`config.mk`:
```
export PLATFORM = asap7
export DESIGN_NAME = ssd_scan_controller_flat
export DESIGN_NICKNAME = d
export VERILOG_FILES = /design/src/rtl/ssd_pkg.sv /design/src/rtl/ssd_scan_controller_if.sv /design/src/rtl/ssd_tick_counter.sv /design/src/rtl/ssd_scan_controller.sv /design/src/flat_wrapper.sv
export SDC_FILE = /design/constraint.sdc
export NUM_CORES = 1
export LEC_CHECK = 0
export ABC_AREA = 1
export BUFFER_PORTS_ARGS = -buffer_cell BUFx2_ASAP7_75t_R
export CAP_MARGIN = 0
export CORE_ASPECT_RATIO = 0.8
export CORE_MARGIN = 3
export CORE_UTILIZATION = 60
export CORNER = TC
export CTS_CLUSTER_DIAMETER = 40
export DETAILED_ROUTE_END_ITERATION = 7
export PLACE_DENSITY_LB_ADDON = 0.1
export SYNTH_ARGS = -nofsm -noshare
export SYNTH_HDL_FRONTEND = slang
export SYNTH_SLANG_ARGS = --single-unit
```
`constraint.sdc`:
```
# times in ps, capacitances in fF
create_clock -name clk -period 400 [get_ports clk]
set_input_delay 80 -clock clk [delete_from_list [all_inputs] [get_ports clk]]
set_output_delay 80 -clock clk [all_outputs]
set_load 0.5 [all_outputs]
```
`src/rtl/ssd_pkg.sv`:
```
// ssd_pkg -- shared types and defaults for the seven-segment scan controller.
//   ssd_state_e    : per-slot FSM state (BLANK gap, then SHOW)
//   digit_idx_t    : 2-bit digit index (0 = least significant nibble)
//   DEF_*          : parameter defaults (1 kHz digit rate at 50 MHz)
//   digit_blanked(): leading-zero blanking rule for one digit
package ssd_pkg;

  localparam int DEF_TICKS_PER_DIGIT = 50000;
  localparam int DEF_BLANK_TICKS     = 500;

  typedef enum logic {
    ST_BLANK = 1'b0,
    ST_SHOW  = 1'b1
  } ssd_state_e;

  typedef logic [1:0] digit_idx_t;

  // Digit k (k > 0) is dark when blanking is enabled and it and every more
  // significant nibble are zero. Digit 0 always lights so "0" stays visible.
  function automatic logic digit_blanked(input logic [15:0] disp,
                                         input digit_idx_t  idx,
                                         input logic        blank_lz);
    logic upper_zero;
    upper_zero = 1'b1;
    for (int k = 0; k < 4; k++) begin
      if ((k >= int'(idx)) && (disp[4*k +: 4] != 4'h0)) upper_zero = 1'b0;
    end
    return blank_lz && (idx != 2'd0) && upper_zero;
  endfunction

endpackage

```
`src/rtl/ssd_scan_controller_if.sv`:
```
// ssd_scan_controller_if -- host-side signals of the scan controller.
//   value[15:0], load, blank_lz        : host -> controller
//   select, nibble, digit_en           : controller -> display decoders
//   load_ack, frame_done, dbg_state    : controller -> host / checkers
//
// Handshake: load is a one-cycle strobe with no ready; value is sampled on
// the clock edge where load is high. The controller answers with a one-cycle
// load_ack when a captured value reaches the display. Several loads may map
// onto one load_ack: the last one before the frame boundary wins.
interface ssd_scan_controller_if;
  import ssd_pkg::*;

  logic [15:0] value;
  logic        load;
  logic        blank_lz;
  digit_idx_t  select;
  logic [3:0]  nibble;
  logic        digit_en;
  logic        load_ack;
  logic        frame_done;
  ssd_state_e  dbg_state;

  modport master (
    output value, load, blank_lz,
    input  select, nibble, digit_en, load_ack, frame_done, dbg_state
  );

  modport slave (
    input  value, load, blank_lz,
    output select, nibble, digit_en, load_ack, frame_done, dbg_state
  );

endinterface

```
`src/rtl/ssd_tick_counter.sv`:
```
// ssd_tick_counter -- prescaler for the scan FSM.
//   clk, reset : clock, synchronous active-high reset
//   clear      : restart at 0 on the next edge (state entry)
//   term       : terminal count for the current state
//   tc         : high while count == term (last cycle of the state)
module ssd_tick_counter #(
  parameter int W = 16
) (
  input  logic         clk,
  input  logic         reset,
  input  logic         clear,
  input  logic [W-1:0] term,
  output logic         tc
);

  logic [W-1:0] count;

  assign tc = (count == term);

  always_ff @(posedge clk) begin
    if (reset || clear) count <= '0;
    else                count <= count + 1'b1;
  end

endmodule

```
`src/rtl/ssd_scan_controller.sv`:
```
// ssd_scan_controller -- multiplexed 4-digit hex display scanner.
//   clk, reset : clock, synchronous active-high reset
//   bus        : ssd_scan_controller_if.slave (value/load/blank_lz in;
//                select/nibble/digit_en/load_ack/frame_done/dbg_state out)
// Each digit slot is BLANK for BLANK_TICKS cycles then SHOW for the rest of
// TICKS_PER_DIGIT. Every output is a register, so outputs trail the internal
// state by one cycle; select, nibble and digit_en all trail equally and stay
// aligned with each other.
module ssd_scan_controller
  import ssd_pkg::*;
#(
  parameter int TICKS_PER_DIGIT = DEF_TICKS_PER_DIGIT,
  parameter int BLANK_TICKS     = DEF_BLANK_TICKS
) (
  input  logic                  clk,
  input  logic                  reset,
  ssd_scan_controller_if.slave  bus
);

  localparam int CW = (TICKS_PER_DIGIT > 1) ? $clog2(TICKS_PER_DIGIT) : 1;
  localparam logic [CW-1:0] BLANK_LAST = CW'(BLANK_TICKS - 1);
  localparam logic [CW-1:0] SHOW_LAST  = CW'(TICKS_PER_DIGIT - BLANK_TICKS - 1);

  ssd_state_e  state_q, state_d;
  digit_idx_t  idx_q, idx_d;
  logic        tc;
  logic        frame_end;
  logic [CW-1:0] term;

  logic [15:0] disp_q;
  logic [15:0] pend_q;
  logic        pend_valid_q;

  digit_idx_t  select_q;
  logic [3:0]  nibble_q;
  logic        digit_en_q;
  logic        load_ack_q;
  logic        frame_done_q;

  assign term = (state_q == ST_BLANK) ? BLANK_LAST : SHOW_LAST;

  // Every terminal count is a state change, so tc doubles as the restart.
  ssd_tick_counter #(.W(CW)) u_tick (
    .clk   (clk),
    .reset (reset),
    .clear (tc),
    .term  (term),
    .tc    (tc)
  );

  always_ff @(posedge clk) begin
    if (reset) begin
      state_q <= ST_BLANK;
      idx_q   <= 2'd0;
    end else begin
      state_q <= state_d;
      idx_q   <= idx_d;
    end
  end

  always_comb begin
    state_d   = state_q;
    idx_d     = idx_q;
    frame_end = 1'b0;
    if (tc) begin
      case (state_q)
        ST_BLANK: state_d = ST_SHOW;
        ST_SHOW: begin
          state_d   = ST_BLANK;
          idx_d     = idx_q + 2'd1;
          frame_end = (idx_q == 2'd3);
        end
        default: state_d = ST_BLANK;
      endcase
    end
  end

  // Display update: pending is only consumed at the frame boundary, so a
  // frame never shows a mix of old and new digits. A load landing exactly on
  // the boundary goes straight to the display and supersedes any pending.
  always_ff @(posedge clk) begin
    if (reset) begin
      disp_q       <= 16'h0000;
      pend_q       <= 16'h0000;
      pend_valid_q <= 1'b0;
      load_ack_q   <= 1'b0;
    end else if (frame_end) begin
      pend_valid_q <= 1'b0;
      if (bus.load) begin
        disp_q     <= bus.value;
        load_ack_q <= 1'b1;
      end else if (pend_valid_q) begin
        disp_q     <= pend_q;
        load_ack_q <= 1'b1;
      end else begin
        load_ack_q <= 1'b0;
      end
    end else begin
      load_ack_q <= 1'b0;
      if (bus.load) begin
        pend_q       <= bus.value;
        pend_valid_q <= 1'b1;
      end
    end
  end

  always_ff @(posedge clk) begin
    if (reset) begin
      select_q     <= 2'd0;
      nibble_q     <= 4'h0;
      digit_en_q   <= 1'b0;
      frame_done_q <= 1'b0;
    end else begin
      select_q     <= idx_q;
      nibble_q     <= disp_q[{idx_q, 2'b00} +: 4];
      digit_en_q   <= (state_q == ST_SHOW) &&
                      !digit_blanked(disp_q, idx_q, bus.blank_lz);
      frame_done_q <= frame_end;
    end
  end

  assign bus.select     = select_q;
  assign bus.nibble     = nibble_q;
  assign bus.digit_en   = digit_en_q;
  assign bus.load_ack   = load_ack_q;
  assign bus.frame_done = frame_done_q;
  assign bus.dbg_state  = state_q;

endmodule

```
`src/flat_wrapper.sv`:
```
// flat-port wrapper written by rule: the top's interface ports become plain ports
module ssd_scan_controller_flat import ssd_pkg::*;
#(
  parameter int TICKS_PER_DIGIT = DEF_TICKS_PER_DIGIT,
  parameter int BLANK_TICKS     = DEF_BLANK_TICKS
)
  (clk, reset, bus_value, bus_load, bus_blank_lz, bus_select, bus_nibble, bus_digit_en, bus_load_ack, bus_frame_done, bus_dbg_state);
  ssd_scan_controller_if bus_i ();
  input  logic clk;
  input  logic reset;
  input wire logic [$bits(bus_i.value)-1:0] bus_value;
  input wire logic [$bits(bus_i.load)-1:0] bus_load;
  input wire logic [$bits(bus_i.blank_lz)-1:0] bus_blank_lz;
  output wire logic [$bits(bus_i.select)-1:0] bus_select;
  output wire logic [$bits(bus_i.nibble)-1:0] bus_nibble;
  output wire logic [$bits(bus_i.digit_en)-1:0] bus_digit_en;
  output wire logic [$bits(bus_i.load_ack)-1:0] bus_load_ack;
  output wire logic [$bits(bus_i.frame_done)-1:0] bus_frame_done;
  output wire logic [$bits(bus_i.dbg_state)-1:0] bus_dbg_state;
  assign bus_i.value = bus_value;
  assign bus_i.load = bus_load;
  assign bus_i.blank_lz = bus_blank_lz;
  assign bus_select = bus_i.select;
  assign bus_nibble = bus_i.nibble;
  assign bus_digit_en = bus_i.digit_en;
  assign bus_load_ack = bus_i.load_ack;
  assign bus_frame_done = bus_i.frame_done;
  assign bus_dbg_state = bus_i.dbg_state;
  ssd_scan_controller #(.TICKS_PER_DIGIT(TICKS_PER_DIGIT), .BLANK_TICKS(BLANK_TICKS)) u_core (.clk(clk), .reset(reset), .bus(bus_i));
endmodule
```
==> qor.csv, run 1 <==
metric;value;unit
yosysSeqAreaShare;0.3331;
m2_usage;0.1030;
synth.distinct_cells;33;
first_iter_violations;109;
netlist_instances;420;
maxCapViolCount;0;
startpoint_type;register;
outcome;complete, no violations;
die_w;16.55;um
avgSynthCellArea;0.1272;um^2
grt_pass1_vias;2983;
dieArea;238.9;um^2
initial_utilization;0.6294;
max_freq;2971;MHz
post-route-period-util;0.8415;
synth_ff_type;DFFHQNx1;
critical-path-max-stage-delay;96;ps
maxSlewViolCount;0;
min_path_type;in2reg;
combPwrFrac;0.114;
cts.repair.resized;0;
max_slew_margin;0.5966;
cp_max_fo;32;
grt-busiest-layer;M2;
mappedNetlistArea;53.41;um^2
synth_top_area_frac;0.3331;
vias_per_cell;6.193;
grtUsagem3;0.07201;
clockBufferDepth;2;
async_reset_ff_frac;0;
skew;5.509;ps
overflow;0;
cp.arrival;385;ps
grt_use_total;0.04309;
synth_largest_area_cell;DFFHQNx1;
io_buffer_count;29;
drt-pass1-iter-count;3;
clock_latency;62;ps
synth_warnings;1;
cts_hold_repair.buffers;0;
power.internal;0.2777;mW
tightest_slew;129.1;ps
setup_violations;0;
p_switching;0.09438;mW
grt_pass1_wl;1.374;mm
swShare;0.2536;
syn_nets;440;
ir_drop;2366;uV
rsz0062_at_grt;no;
synth_seq_cells;61;
power.leakage;48.97;nW
powerDensity;6536;nW/um^2
required;448;ps
yosys-top-cells-area;DFFHQNx1 33%, OAI21x1 7.4%, AOI21x1 6.3%, NOR2x2 6.0%, INVx1 6.0%;
drc;0;
cts_root_buf;BUFx2;
ant_nets;0;
clock_sinks;61;
worst-setup-path-type;reg2reg;
clk_pin_slew;32;ps
die_h;14.44;um
gp_congestion;0.5373;
diodes;0;
crit_chain;NOR2x1 > NAND3x2 > NAND2x2 > NAND2x2 > NOR2x2 > AOI21x1 > BUFx6f > OAI21x1 > NOR2x2;
wirelength;821;um
hold_viol_final;0;
gr-usage-m4;0.02143;
crit_path_end_kind;register;
vias;3140;
layout.nets;462;
tritoncts;built;
cts_setup_buffers;0;
yosysMostFrequentCell;INVx1;
drive_gt1_frac;0.2662;
grt_max_degree;33;
p_seq_frac;0.500;
syn_to_final_growth;6.606;%
core-area;84.86;um^2
cts-htree-levels;3;
clockPowerShare;0.386;
dp_hpwl;635.1;um
rows;30;
final.setup.tns;0;ps
timing.hold.ws;50.92;ps
wl_per_cell;1.619;um
cts_inserted_buffers;9;
num_io_pins;30;
critPathSlowestCell;DFFHQNx1;
synthTopCellsByCount;73 x INVx1, 61 x DFFHQNx1, 34 x OAI21x1;
period_minus_slack;336.6;ps
registers in the layout, indices dropped and copies added (netlist names):
register and flops:
u_core.bus.load_ack 1, u_core.u_tick.count 16, u_core.bus.select 2, u_core.disp_q 16
u_core.pend_q 16, u_core.bus.nibble 4, u_core.idx_q 2, u_core.bus.digit_en 1
u_core.pend_valid_q 1, u_core.bus.frame_done 1, u_core.bus.dbg_state 1
critical path: cells and delay by family, from the launching register on:
kind                   cells  cell delay [ps]
buffers and inverters      1               32
DFF                        1               96
AOI/OAI and AO/OA          2               42
and+or+nand+nor            6              132
layout make-up:
class                   count  area [um^2]
multi-input cells         256        29.28
inverters                  80        3.674
fillers                   449        27.92
repair buffers             34        2.610
well taps                  60        1.750
flip-flops and latches     61        17.79
clock buffers              15        1.764
clock inverters             1      0.07290
worst paths after layout:
| check | from | endpoint | slack (ps) | cells after the start |
|---|---|---|---|---|
| max reg2reg | u_core.u_tick.count[5] | u_core.pend_q[14] | 63 | 9 |
| min reg2reg | u_core.u_tick.count[13] | u_core.u_tick.count[13] | 61 | 1 |
| min | bus_value[3] | u_core.pend_q[3] | 51 | 4 |
| max | u_core.u_tick.count[5] | u_core.pend_q[14] | 63 | 9 |
cells by family after synthesis:
kind of cell              count (synthesis)  synth area share
buffers and inverters                   103            0.1188
DFF                                      61            0.3331
xor gates and xnor gates                  2          0.006006
AOI/OAI and AO/OA                        95            0.1919
and+or+nand+nor                         159            0.3503
power by group through the flow:
stage               Combinational (mW)  Clock [mW]  Sequential (mW)
floorplan                       0.0378           0            0.194
CTS                             0.0427       0.146            0.186
finish                          0.0424       0.144            0.186
detailed placement              0.0426           0            0.194
global route                    0.0446       0.151            0.186
global placement                0.0422           0            0.194
stage by stage:
| step | cell area, um^2 | worst slack (ps) | power (mW) | instances | utilization |
|---|---|---|---|---|---|
| after detailed placement | 55.10 | 72.22 | 0.2368 | 491 | 0.6493 |
| after global placement | 55.10 | 72.92 | 0.2362 | 491 | 0.6493 |
| after floorplan | 53.41 | 111.0 | 0.2317 | 420 | - |
| after global routing | 56.93 | 56.82 | 0.3818 | 507 | 0.6710 |
| after CTS | 56.93 | 71.52 | 0.3745 | 507 | 0.6710 |
| final | 56.93 | 63.40 | 0.3721 | 507 | 0.6710 |
per-layer routing:
| layer | wire [um] | part of all wire | up-vias |
|---|---|---|---|
| M2 | 376 | 0.46 | 1651 |
| M6 | 0 | 0 | 0 |
| M7 | 0 | 0 | - |
| M3 | 339 | 0.41 | 114 |
| M5 | 27 | 0.033 | 0 |
| M1 | - | - | 1352 |
| M4 | 77 | 0.094 | 23 |
placed cells by master (no fill, tap or decap), drive strengths merged:
| master | n |
|---|---|
| INV | 81 |
| DFFHQN | 61 |
| NOR2 | 55 |
| BUF | 49 |
| OAI21 | 34 |
| NAND2 | 31 |
| AOI21 | 29 |
| AO21 | 26 |
| NAND3 | 21 |
| AND2 | 21 |
| AND3 | 13 |
| OR3 | 9 |
| OA21 | 5 |
| NOR3 | 3 |
| OR4 | 2 |
| OR2 | 2 |
| XOR2 | 2 |
| AND5 | 2 |
| OA211 | 1 |
Note: power is estimated with default switching activity, not from simulation.
==> inputs of run 2 (changes only) <==
==> constraint.sdc (replaced) <==
# times in ps, capacitances in fF
create_clock -name clk -period 340 [get_ports clk]
set_input_delay 68 -clock clk [delete_from_list [all_inputs] [get_ports clk]]
set_output_delay 68 -clock clk [all_outputs]
set_load 0.5 [all_outputs]
==> run 2 against run 1 <==
  * Maximum frequency increased by 5.5%
  * Register-to-register slack worse by 42 ps
  * Core utilization grew 0.36 points
  * Clock skew up 0.41 ps
  * Sequential share of layout area shrank 0.17 points
  * Largest cell class unchanged
  * Worst setup slack worse by 42 ps
  * Worst hold slack got worse by 13 ps
  * Non-clock buffer count rose by 4
  * Design area rose by 0.54%
  * Final cell count is 0.79% higher
  * Critical path depth rose by 1
  * Combinational power is 18% higher
==> qor.csv, run 2 (synthesized netlist as in run 1, its figures left out) <==
metric;value;unit;change
outcome;complete, no violations;;
grt_use_total;0.04391;;+0.0008124
first_iter_violations;51;;-53%
cp.arrival;368;ps;-17 ps
swShare;0.2569;;+0.003302
maxCapViolCount;0;;unchanged
grt_pass1_vias;2968;;-0.50%
r2r-end;u_core.pend_q[2];;
core-area;84.86;um^2;unchanged
hold_end;u_core.pend_q[15];;
io_buffer_count;29;;unchanged
cts.repair.resized;0;;unchanged
cts_root_buf;BUFx2;;
cts-htree-levels;3;;unchanged
cts_inserted_buffers;9;;unchanged
fin_area;57.24;um^2;+0.54%
critPathSlowestCell;DFFHQNx1;;
grt_pass1_wl;1.386;mm;+0.87%
num_io_pins;30;;unchanged
cts_setup_buffers;0;;unchanged
tritoncts;built;;
syn_to_final_growth;7.179;%;
die_w;16.55;um;unchanged
min_from;bus_value[15];;
crit_chain;INVx1 > NOR2x1 > NAND3x2 > NAND2x2 > NAND2x2 > NOR2x2 > AOI21x1 > BUFx6f > OAI21x1 > NOR2x2;;
r2r_slack;21;ps;-42 ps
setup_violations;0;;unchanged
tightest_slew;128.5;ps;-0.5981 ps
powerDensity;7582;nW/um^2;+16%
worst-setup-path-type;reg2reg;;
initial_utilization;0.6294;;unchanged
drc;0;;unchanged
overflow;0;;unchanged
p_switching;0.1115;mW;+18%
largest_registers;u_core.disp_q (16), u_core.pend_q (16), u_core.u_tick.count (16);;
startpoint_type;register;;
reg2reg_from;u_core.u_tick.count[3];;
final.setup.tns;0;ps;unchanged
die_h;14.44;um;unchanged
combPwrFrac;0.115;;about the same
critPathBufInv;2;;+1
rows;30;;unchanged
placed_cells;495;;+0.81%
critical-path-max-stage-delay;78;ps;-18 ps
wirelength;822;um;+0.12%
fillCellCount;469;;+4.5%
cp_max_fo;32;;unchanged
period_minus_slack;319.0;ps;-17.61 ps
fin_util;0.6746;;+0.003608
ant_nets;0;;unchanged
placed_area;55.45;um^2;+0.64%
required;389;ps;-59 ps
drive_gt1_frac;0.2727;;+0.006508
clockPowerShare;0.380;;-0.006
drt-pass1-iter-count;4;;+1
wl_per_cell;1.609;um;-0.66%
maxSlewViolCount;0;;unchanged
clk_pin_slew;33;ps;about the same
power.internal;0.3225;mW;+16%
min_path_cells;4;;unchanged
vias_per_cell;6.180;;-0.21%
max_slew_margin;0.5985;;+0.001870
layout.nets;466;;+0.87%
layout_common_cells;73 x INVx1, 61 x DFFHQNx1, 39 x BUFx2;;
dieArea;238.9;um^2;unchanged
vias;3158;;+0.57%
r2r_cells;10;;+1
post-route-period-util;0.9382;;+0.09672
seq_area;17.79;um^2;unchanged
ir_drop;3792;uV;+60%
multi_input_area;29.28;um^2;unchanged
gp_congestion;0.5336;;-0.69%
cts_hold_repair.buffers;0;;unchanged
max_freq;3135;MHz;+5.5%
rsz0062_at_grt;no;;
p_seq_frac;0.505;;+0.005
clock_latency;63;ps;about the same
clock_sinks;61;;unchanged
clockBufferDepth;2;;unchanged
dp_hpwl;646.9;um;+1.9%
power.leakage;49.59;nW;+1.3%
instances_no_fill;511;;+0.79%
crit_family;simple AND/OR/NAND/NOR gates;;
mostFrequentLayoutCell;INVx1;;
crit_path_end_kind;register;;
diodes;0;;unchanged
skew;5.915;ps;+0.4061 ps
min_path_type;in2reg;;
grt_max_degree;33;;unchanged
hold_viol_final;0;;unchanged
==> run 2: cell types whose count changed in the layout (fill, tap and decap cells not counted), sizes merged <==
cell | previous run | this run
BUF | 49 | 53
==> run 2: layout make-up <==
type / count / share of cell area
multi-input cells: 256 / 0.5115
flip-flops and latches: 61 / 0.3107
inverters: 80 / 0.06419
repair buffers: 38 / 0.05171
well taps: 60 / 0.03057
clock buffers: 15 / 0.03006
clock inverters: 1 / 0.001274
==> run 2: worst max path at each step <==
| stage | from | to | slack (ps) | cells past startpoint |
|---|---|---|---|---|
| after floorplan | u_core.u_tick.count[15] | u_core.pend_q[0] | 51 | 10 |
| after global placement | u_core.u_tick.count[15] | u_core.pend_q[15] | 33 | 10 |
| after detailed placement | u_core.u_tick.count[3] | u_core.pend_q[1] | 28 | 10 |
| after CTS | u_core.u_tick.count[3] | u_core.pend_q[0] | 25 | 10 |
| after global routing | u_core.u_tick.count[3] | u_core.pend_q[9] | 9 | 10 |
| final | u_core.u_tick.count[3] | u_core.pend_q[2] | 21 | 10 |
==> run 2: power by group through the flow <==
stage	registers (mW)	logic [mW]	clock network, mW
final	0.219	0.0500	0.165
after global routing	0.219	0.0528	0.174
after floorplan	0.228	0.0445	0
after detailed placement	0.228	0.0502	0
after CTS	0.219	0.0504	0.167
after global placement	0.228	0.0498	0
==> run 2: worst min-delay path, stage by stage <==
cell	delay, ps
BUFx2	16
INVx1	9
AND2x4	19
NOR2x2	8
==> run 2: per-stage QoR <==
step	hold slack [ps]	setup slack [ps]	power (mW)
floorplan	58.10	51.05	0.2726
global placement	60.88	32.73	0.2781
detailed placement	62.32	27.84	0.2787
CTS	35.93	24.89	0.4366
global route	32.74	8.736	0.4462
finish	37.76	21.00	0.4340
==> run 2: routing by layer <==
layer / up-vias / part of all wire / track usage / routed length [um]
M1: 1359 / - / - / -
M2: 1654 / 0.45 / 0.1083 / 374
M3: 122 / 0.41 / 0.07164 / 336
M4: 23 / 0.10 / 0.02127 / 86
M5: 0 / 0.030 / 0.01369 / 25
M6: 0 / 0 / 0 / 0
M7: - / 0 / 0 / 0
==> inputs of run 3 (changes only) <==
--- a/config.mk
+++ b/config.mk
@@ -10,11 +10,11 @@
 export CAP_MARGIN = 0
 export CORE_ASPECT_RATIO = 0.8
 export CORE_MARGIN = 3
-export CORE_UTILIZATION = 60
+export CORE_UTILIZATION = 40
 export CORNER = TC
 export CTS_CLUSTER_DIAMETER = 40
 export DETAILED_ROUTE_END_ITERATION = 7
-export PLACE_DENSITY_LB_ADDON = 0.1
+export PLACE_DENSITY = 0.66
 export SYNTH_ARGS = -nofsm -noshare
 export SYNTH_HDL_FRONTEND = slang
 export SYNTH_SLANG_ARGS = --single-unit
==> run 3 against run 2 <==
  * Sequential power is essentially flat
  * Maximum frequency shrank 2.3%
  * Power grew 3.0%
  * Largest cell class unchanged
==> qor.csv, run 3 (synthesized netlist as in run 1, its figures left out) <==
metric;value;unit;change
clock_sinks;61;;unchanged
layout_common_cells;73 x INVx1, 61 x DFFHQNx1, 34 x OAI21x1;;
required;399;ps;+10 ps
cts_setup_buffers;0;;unchanged
final.setup.tns;0;ps;unchanged
dp_hpwl;670.8;um;+3.7%
skew;4.225;ps;-1.690 ps
vias;3117;;-1.3%
grt_use_total;0.03480;;-0.009104
max_slew_margin;0.5927;;-0.005743
drive_gt1_frac;0.2711;;-0.001616
gp_congestion;0.5243;;-1.7%
critPathSlowestCell;DFFHQNx1;;
instances_no_fill;524;;+2.5%
min_path_type;in2reg;;
setup_violations;0;;unchanged
die_h;16.33;um;+13%
die_w;18.92;um;+14%
diodes;0;;unchanged
critPathBufInv;1;;-1
placed_cells;509;;+2.8%
wl_per_cell;1.626;um;+1.1%
grt_max_degree;33;;unchanged
clk_pin_slew;22;ps;-11 ps
cp_max_fo;32;;unchanged
initial_utilization;0.4160;;-0.2134
drc;0;;unchanged
critical-path-max-stage-delay;74;ps;-4 ps
hold_viol_final;0;;unchanged
crit_top_cell;NOR2x2;;
maxCapViolCount;0;;unchanged
rows;37;;+23%
overflow;0;;unchanged
syn_to_final_growth;8.135;%;
startpoint_type;register;;
layout.nets;466;;unchanged
power.leakage;49.86;nW;+0.53%
cts.repair.resized;0;;unchanged
largest_registers;u_core.disp_q (16), u_core.pend_q (16), u_core.u_tick.count (16);;
grt_pass1_wl;1.388;mm;+0.14%
io_buffer_count;29;;unchanged
cts_hold_repair.buffers;0;;unchanged
clockBufferDepth;2;;unchanged
wirelength;852;um;+3.6%
r2r_cells;9;;-1
vias_per_cell;5.948;;-3.7%
min_path_cells;2;;-2
crit_chain;NOR2x2 > NAND2x1 > NOR3x2 > NAND2x2 > NOR2x2 > AOI21x1 > BUFx6f > AND2x2 > NOR2x2;;
maxSlewViolCount;0;;unchanged
max_freq;3064;MHz;-2.3%
cts_root_buf;BUFx4;;
timing.hold.ws;36.48;ps;-1.286 ps
tritoncts;built;;
cp.arrival;385;ps;+17 ps
num_io_pins;30;;unchanged
cts_inserted_buffers;9;;unchanged
cts-htree-levels;3;;unchanged
rsz0062_at_grt;no;;
worst-setup-path-type;reg2reg;;
mostFrequentLayoutCell;INVx1;;
tightest_slew;130.3;ps;+1.838 ps
clock_latency;63;ps;about the same
ant_nets;0;;unchanged
core-area;128.4;um^2;+51%
dieArea;309.0;um^2;+29%
first_iter_violations;57;;+12%
outcome;complete, no violations;;
cp_num_cells;9;;-1
crit_path_end_kind;register;;
drt-pass1-iter-count;2;;-2
ir_drop;2171;uV;-43%
powerDensity;7737;nW/um^2;+2.0%
period_minus_slack;326.4;ps;+7.391 ps
crit_family;simple AND/OR/NAND/NOR gates;;
post-route-period-util;0.9600;;+0.02174
grt_pass1_vias;2931;;-1.2%
==> run 3: changes by cell type in the layout (fill, tap and decap cells not counted) <==
| cell | delta |
|---|---|
| BUFx2 | -9 |
| BUFx4 | +9 |
| BUFx4f | -2 |
| INVx3 | +1 |
==> run 3: where the power goes <==
group / total, mW / switching [mW] / internal [mW]
sequential: 0.220 / 0.00380 / 0.216
clock: 0.177 / 0.0776 / 0.0993
combinational: 0.0499 / 0.0304 / 0.0194
==> run 3: area by class of cell <==
cell class | instances | area [um^2]
inverters | 80 | 3.674
clock inverters | 2 | 0.1458
repair buffers | 38 | 2.960
clock buffers | 13 | 1.750
flip-flops and latches | 61 | 17.79
well taps | 74 | 2.158
fillers | 653 | 70.64
multi-input cells | 256 | 29.28
==> run 3: per-layer routing <==
| metal | vias up | wire (um) | track usage |
|---|---|---|---|
| M3 | 118 | 322 | 0.05280 |
| M2 | 1613 | 421 | 0.08528 |
| M6 | 0 | 0 | 0 |
| M5 | 0 | 28 | 0.01226 |
| M7 | - | 0 | 0 |
| M4 | 28 | 80 | 0.02141 |
| M1 | 1358 | - | - |
==> run 3: worst reg2reg max path, stage by stage (launching register included) <==
cell and delay (ps):
DFFHQNx1 74, NOR2x2 25, NAND2x1 33, NOR3x2 22
NAND2x2 28, NOR2x2 22, AOI21x1 18, BUFx6f 31
AND2x2 58, NOR2x2 11
==> run 3: stage by stage <==
| stage | instance area [um^2] | power (mW) | util | worst slack (ps) |
|---|---|---|---|---|
| floorplan | 53.41 | 0.2726 | - | 51.05 |
| global placement | 55.86 | 0.2781 | 0.4350 | 30.43 |
| detailed placement | 55.86 | 0.2788 | 0.4350 | 24.36 |
| CTS | 57.75 | 0.4503 | 0.4498 | 24.84 |
| global route | 57.75 | 0.4588 | 0.4498 | 6.558 |
| finish | 57.75 | 0.4468 | 0.4498 | 13.61 |
==> run 3: final timing paths <==
check | start | end | slack (ps)
worst max register to register | u_core.u_tick.count[0] | u_core.pend_q[1] | 14
worst max-delay path | u_core.u_tick.count[0] | u_core.pend_q[1] | 14
worst min register to register | u_core.u_tick.count[13] | u_core.u_tick.count[13] | 61
worst min-delay path | reset | u_core.disp_q[14] | 36
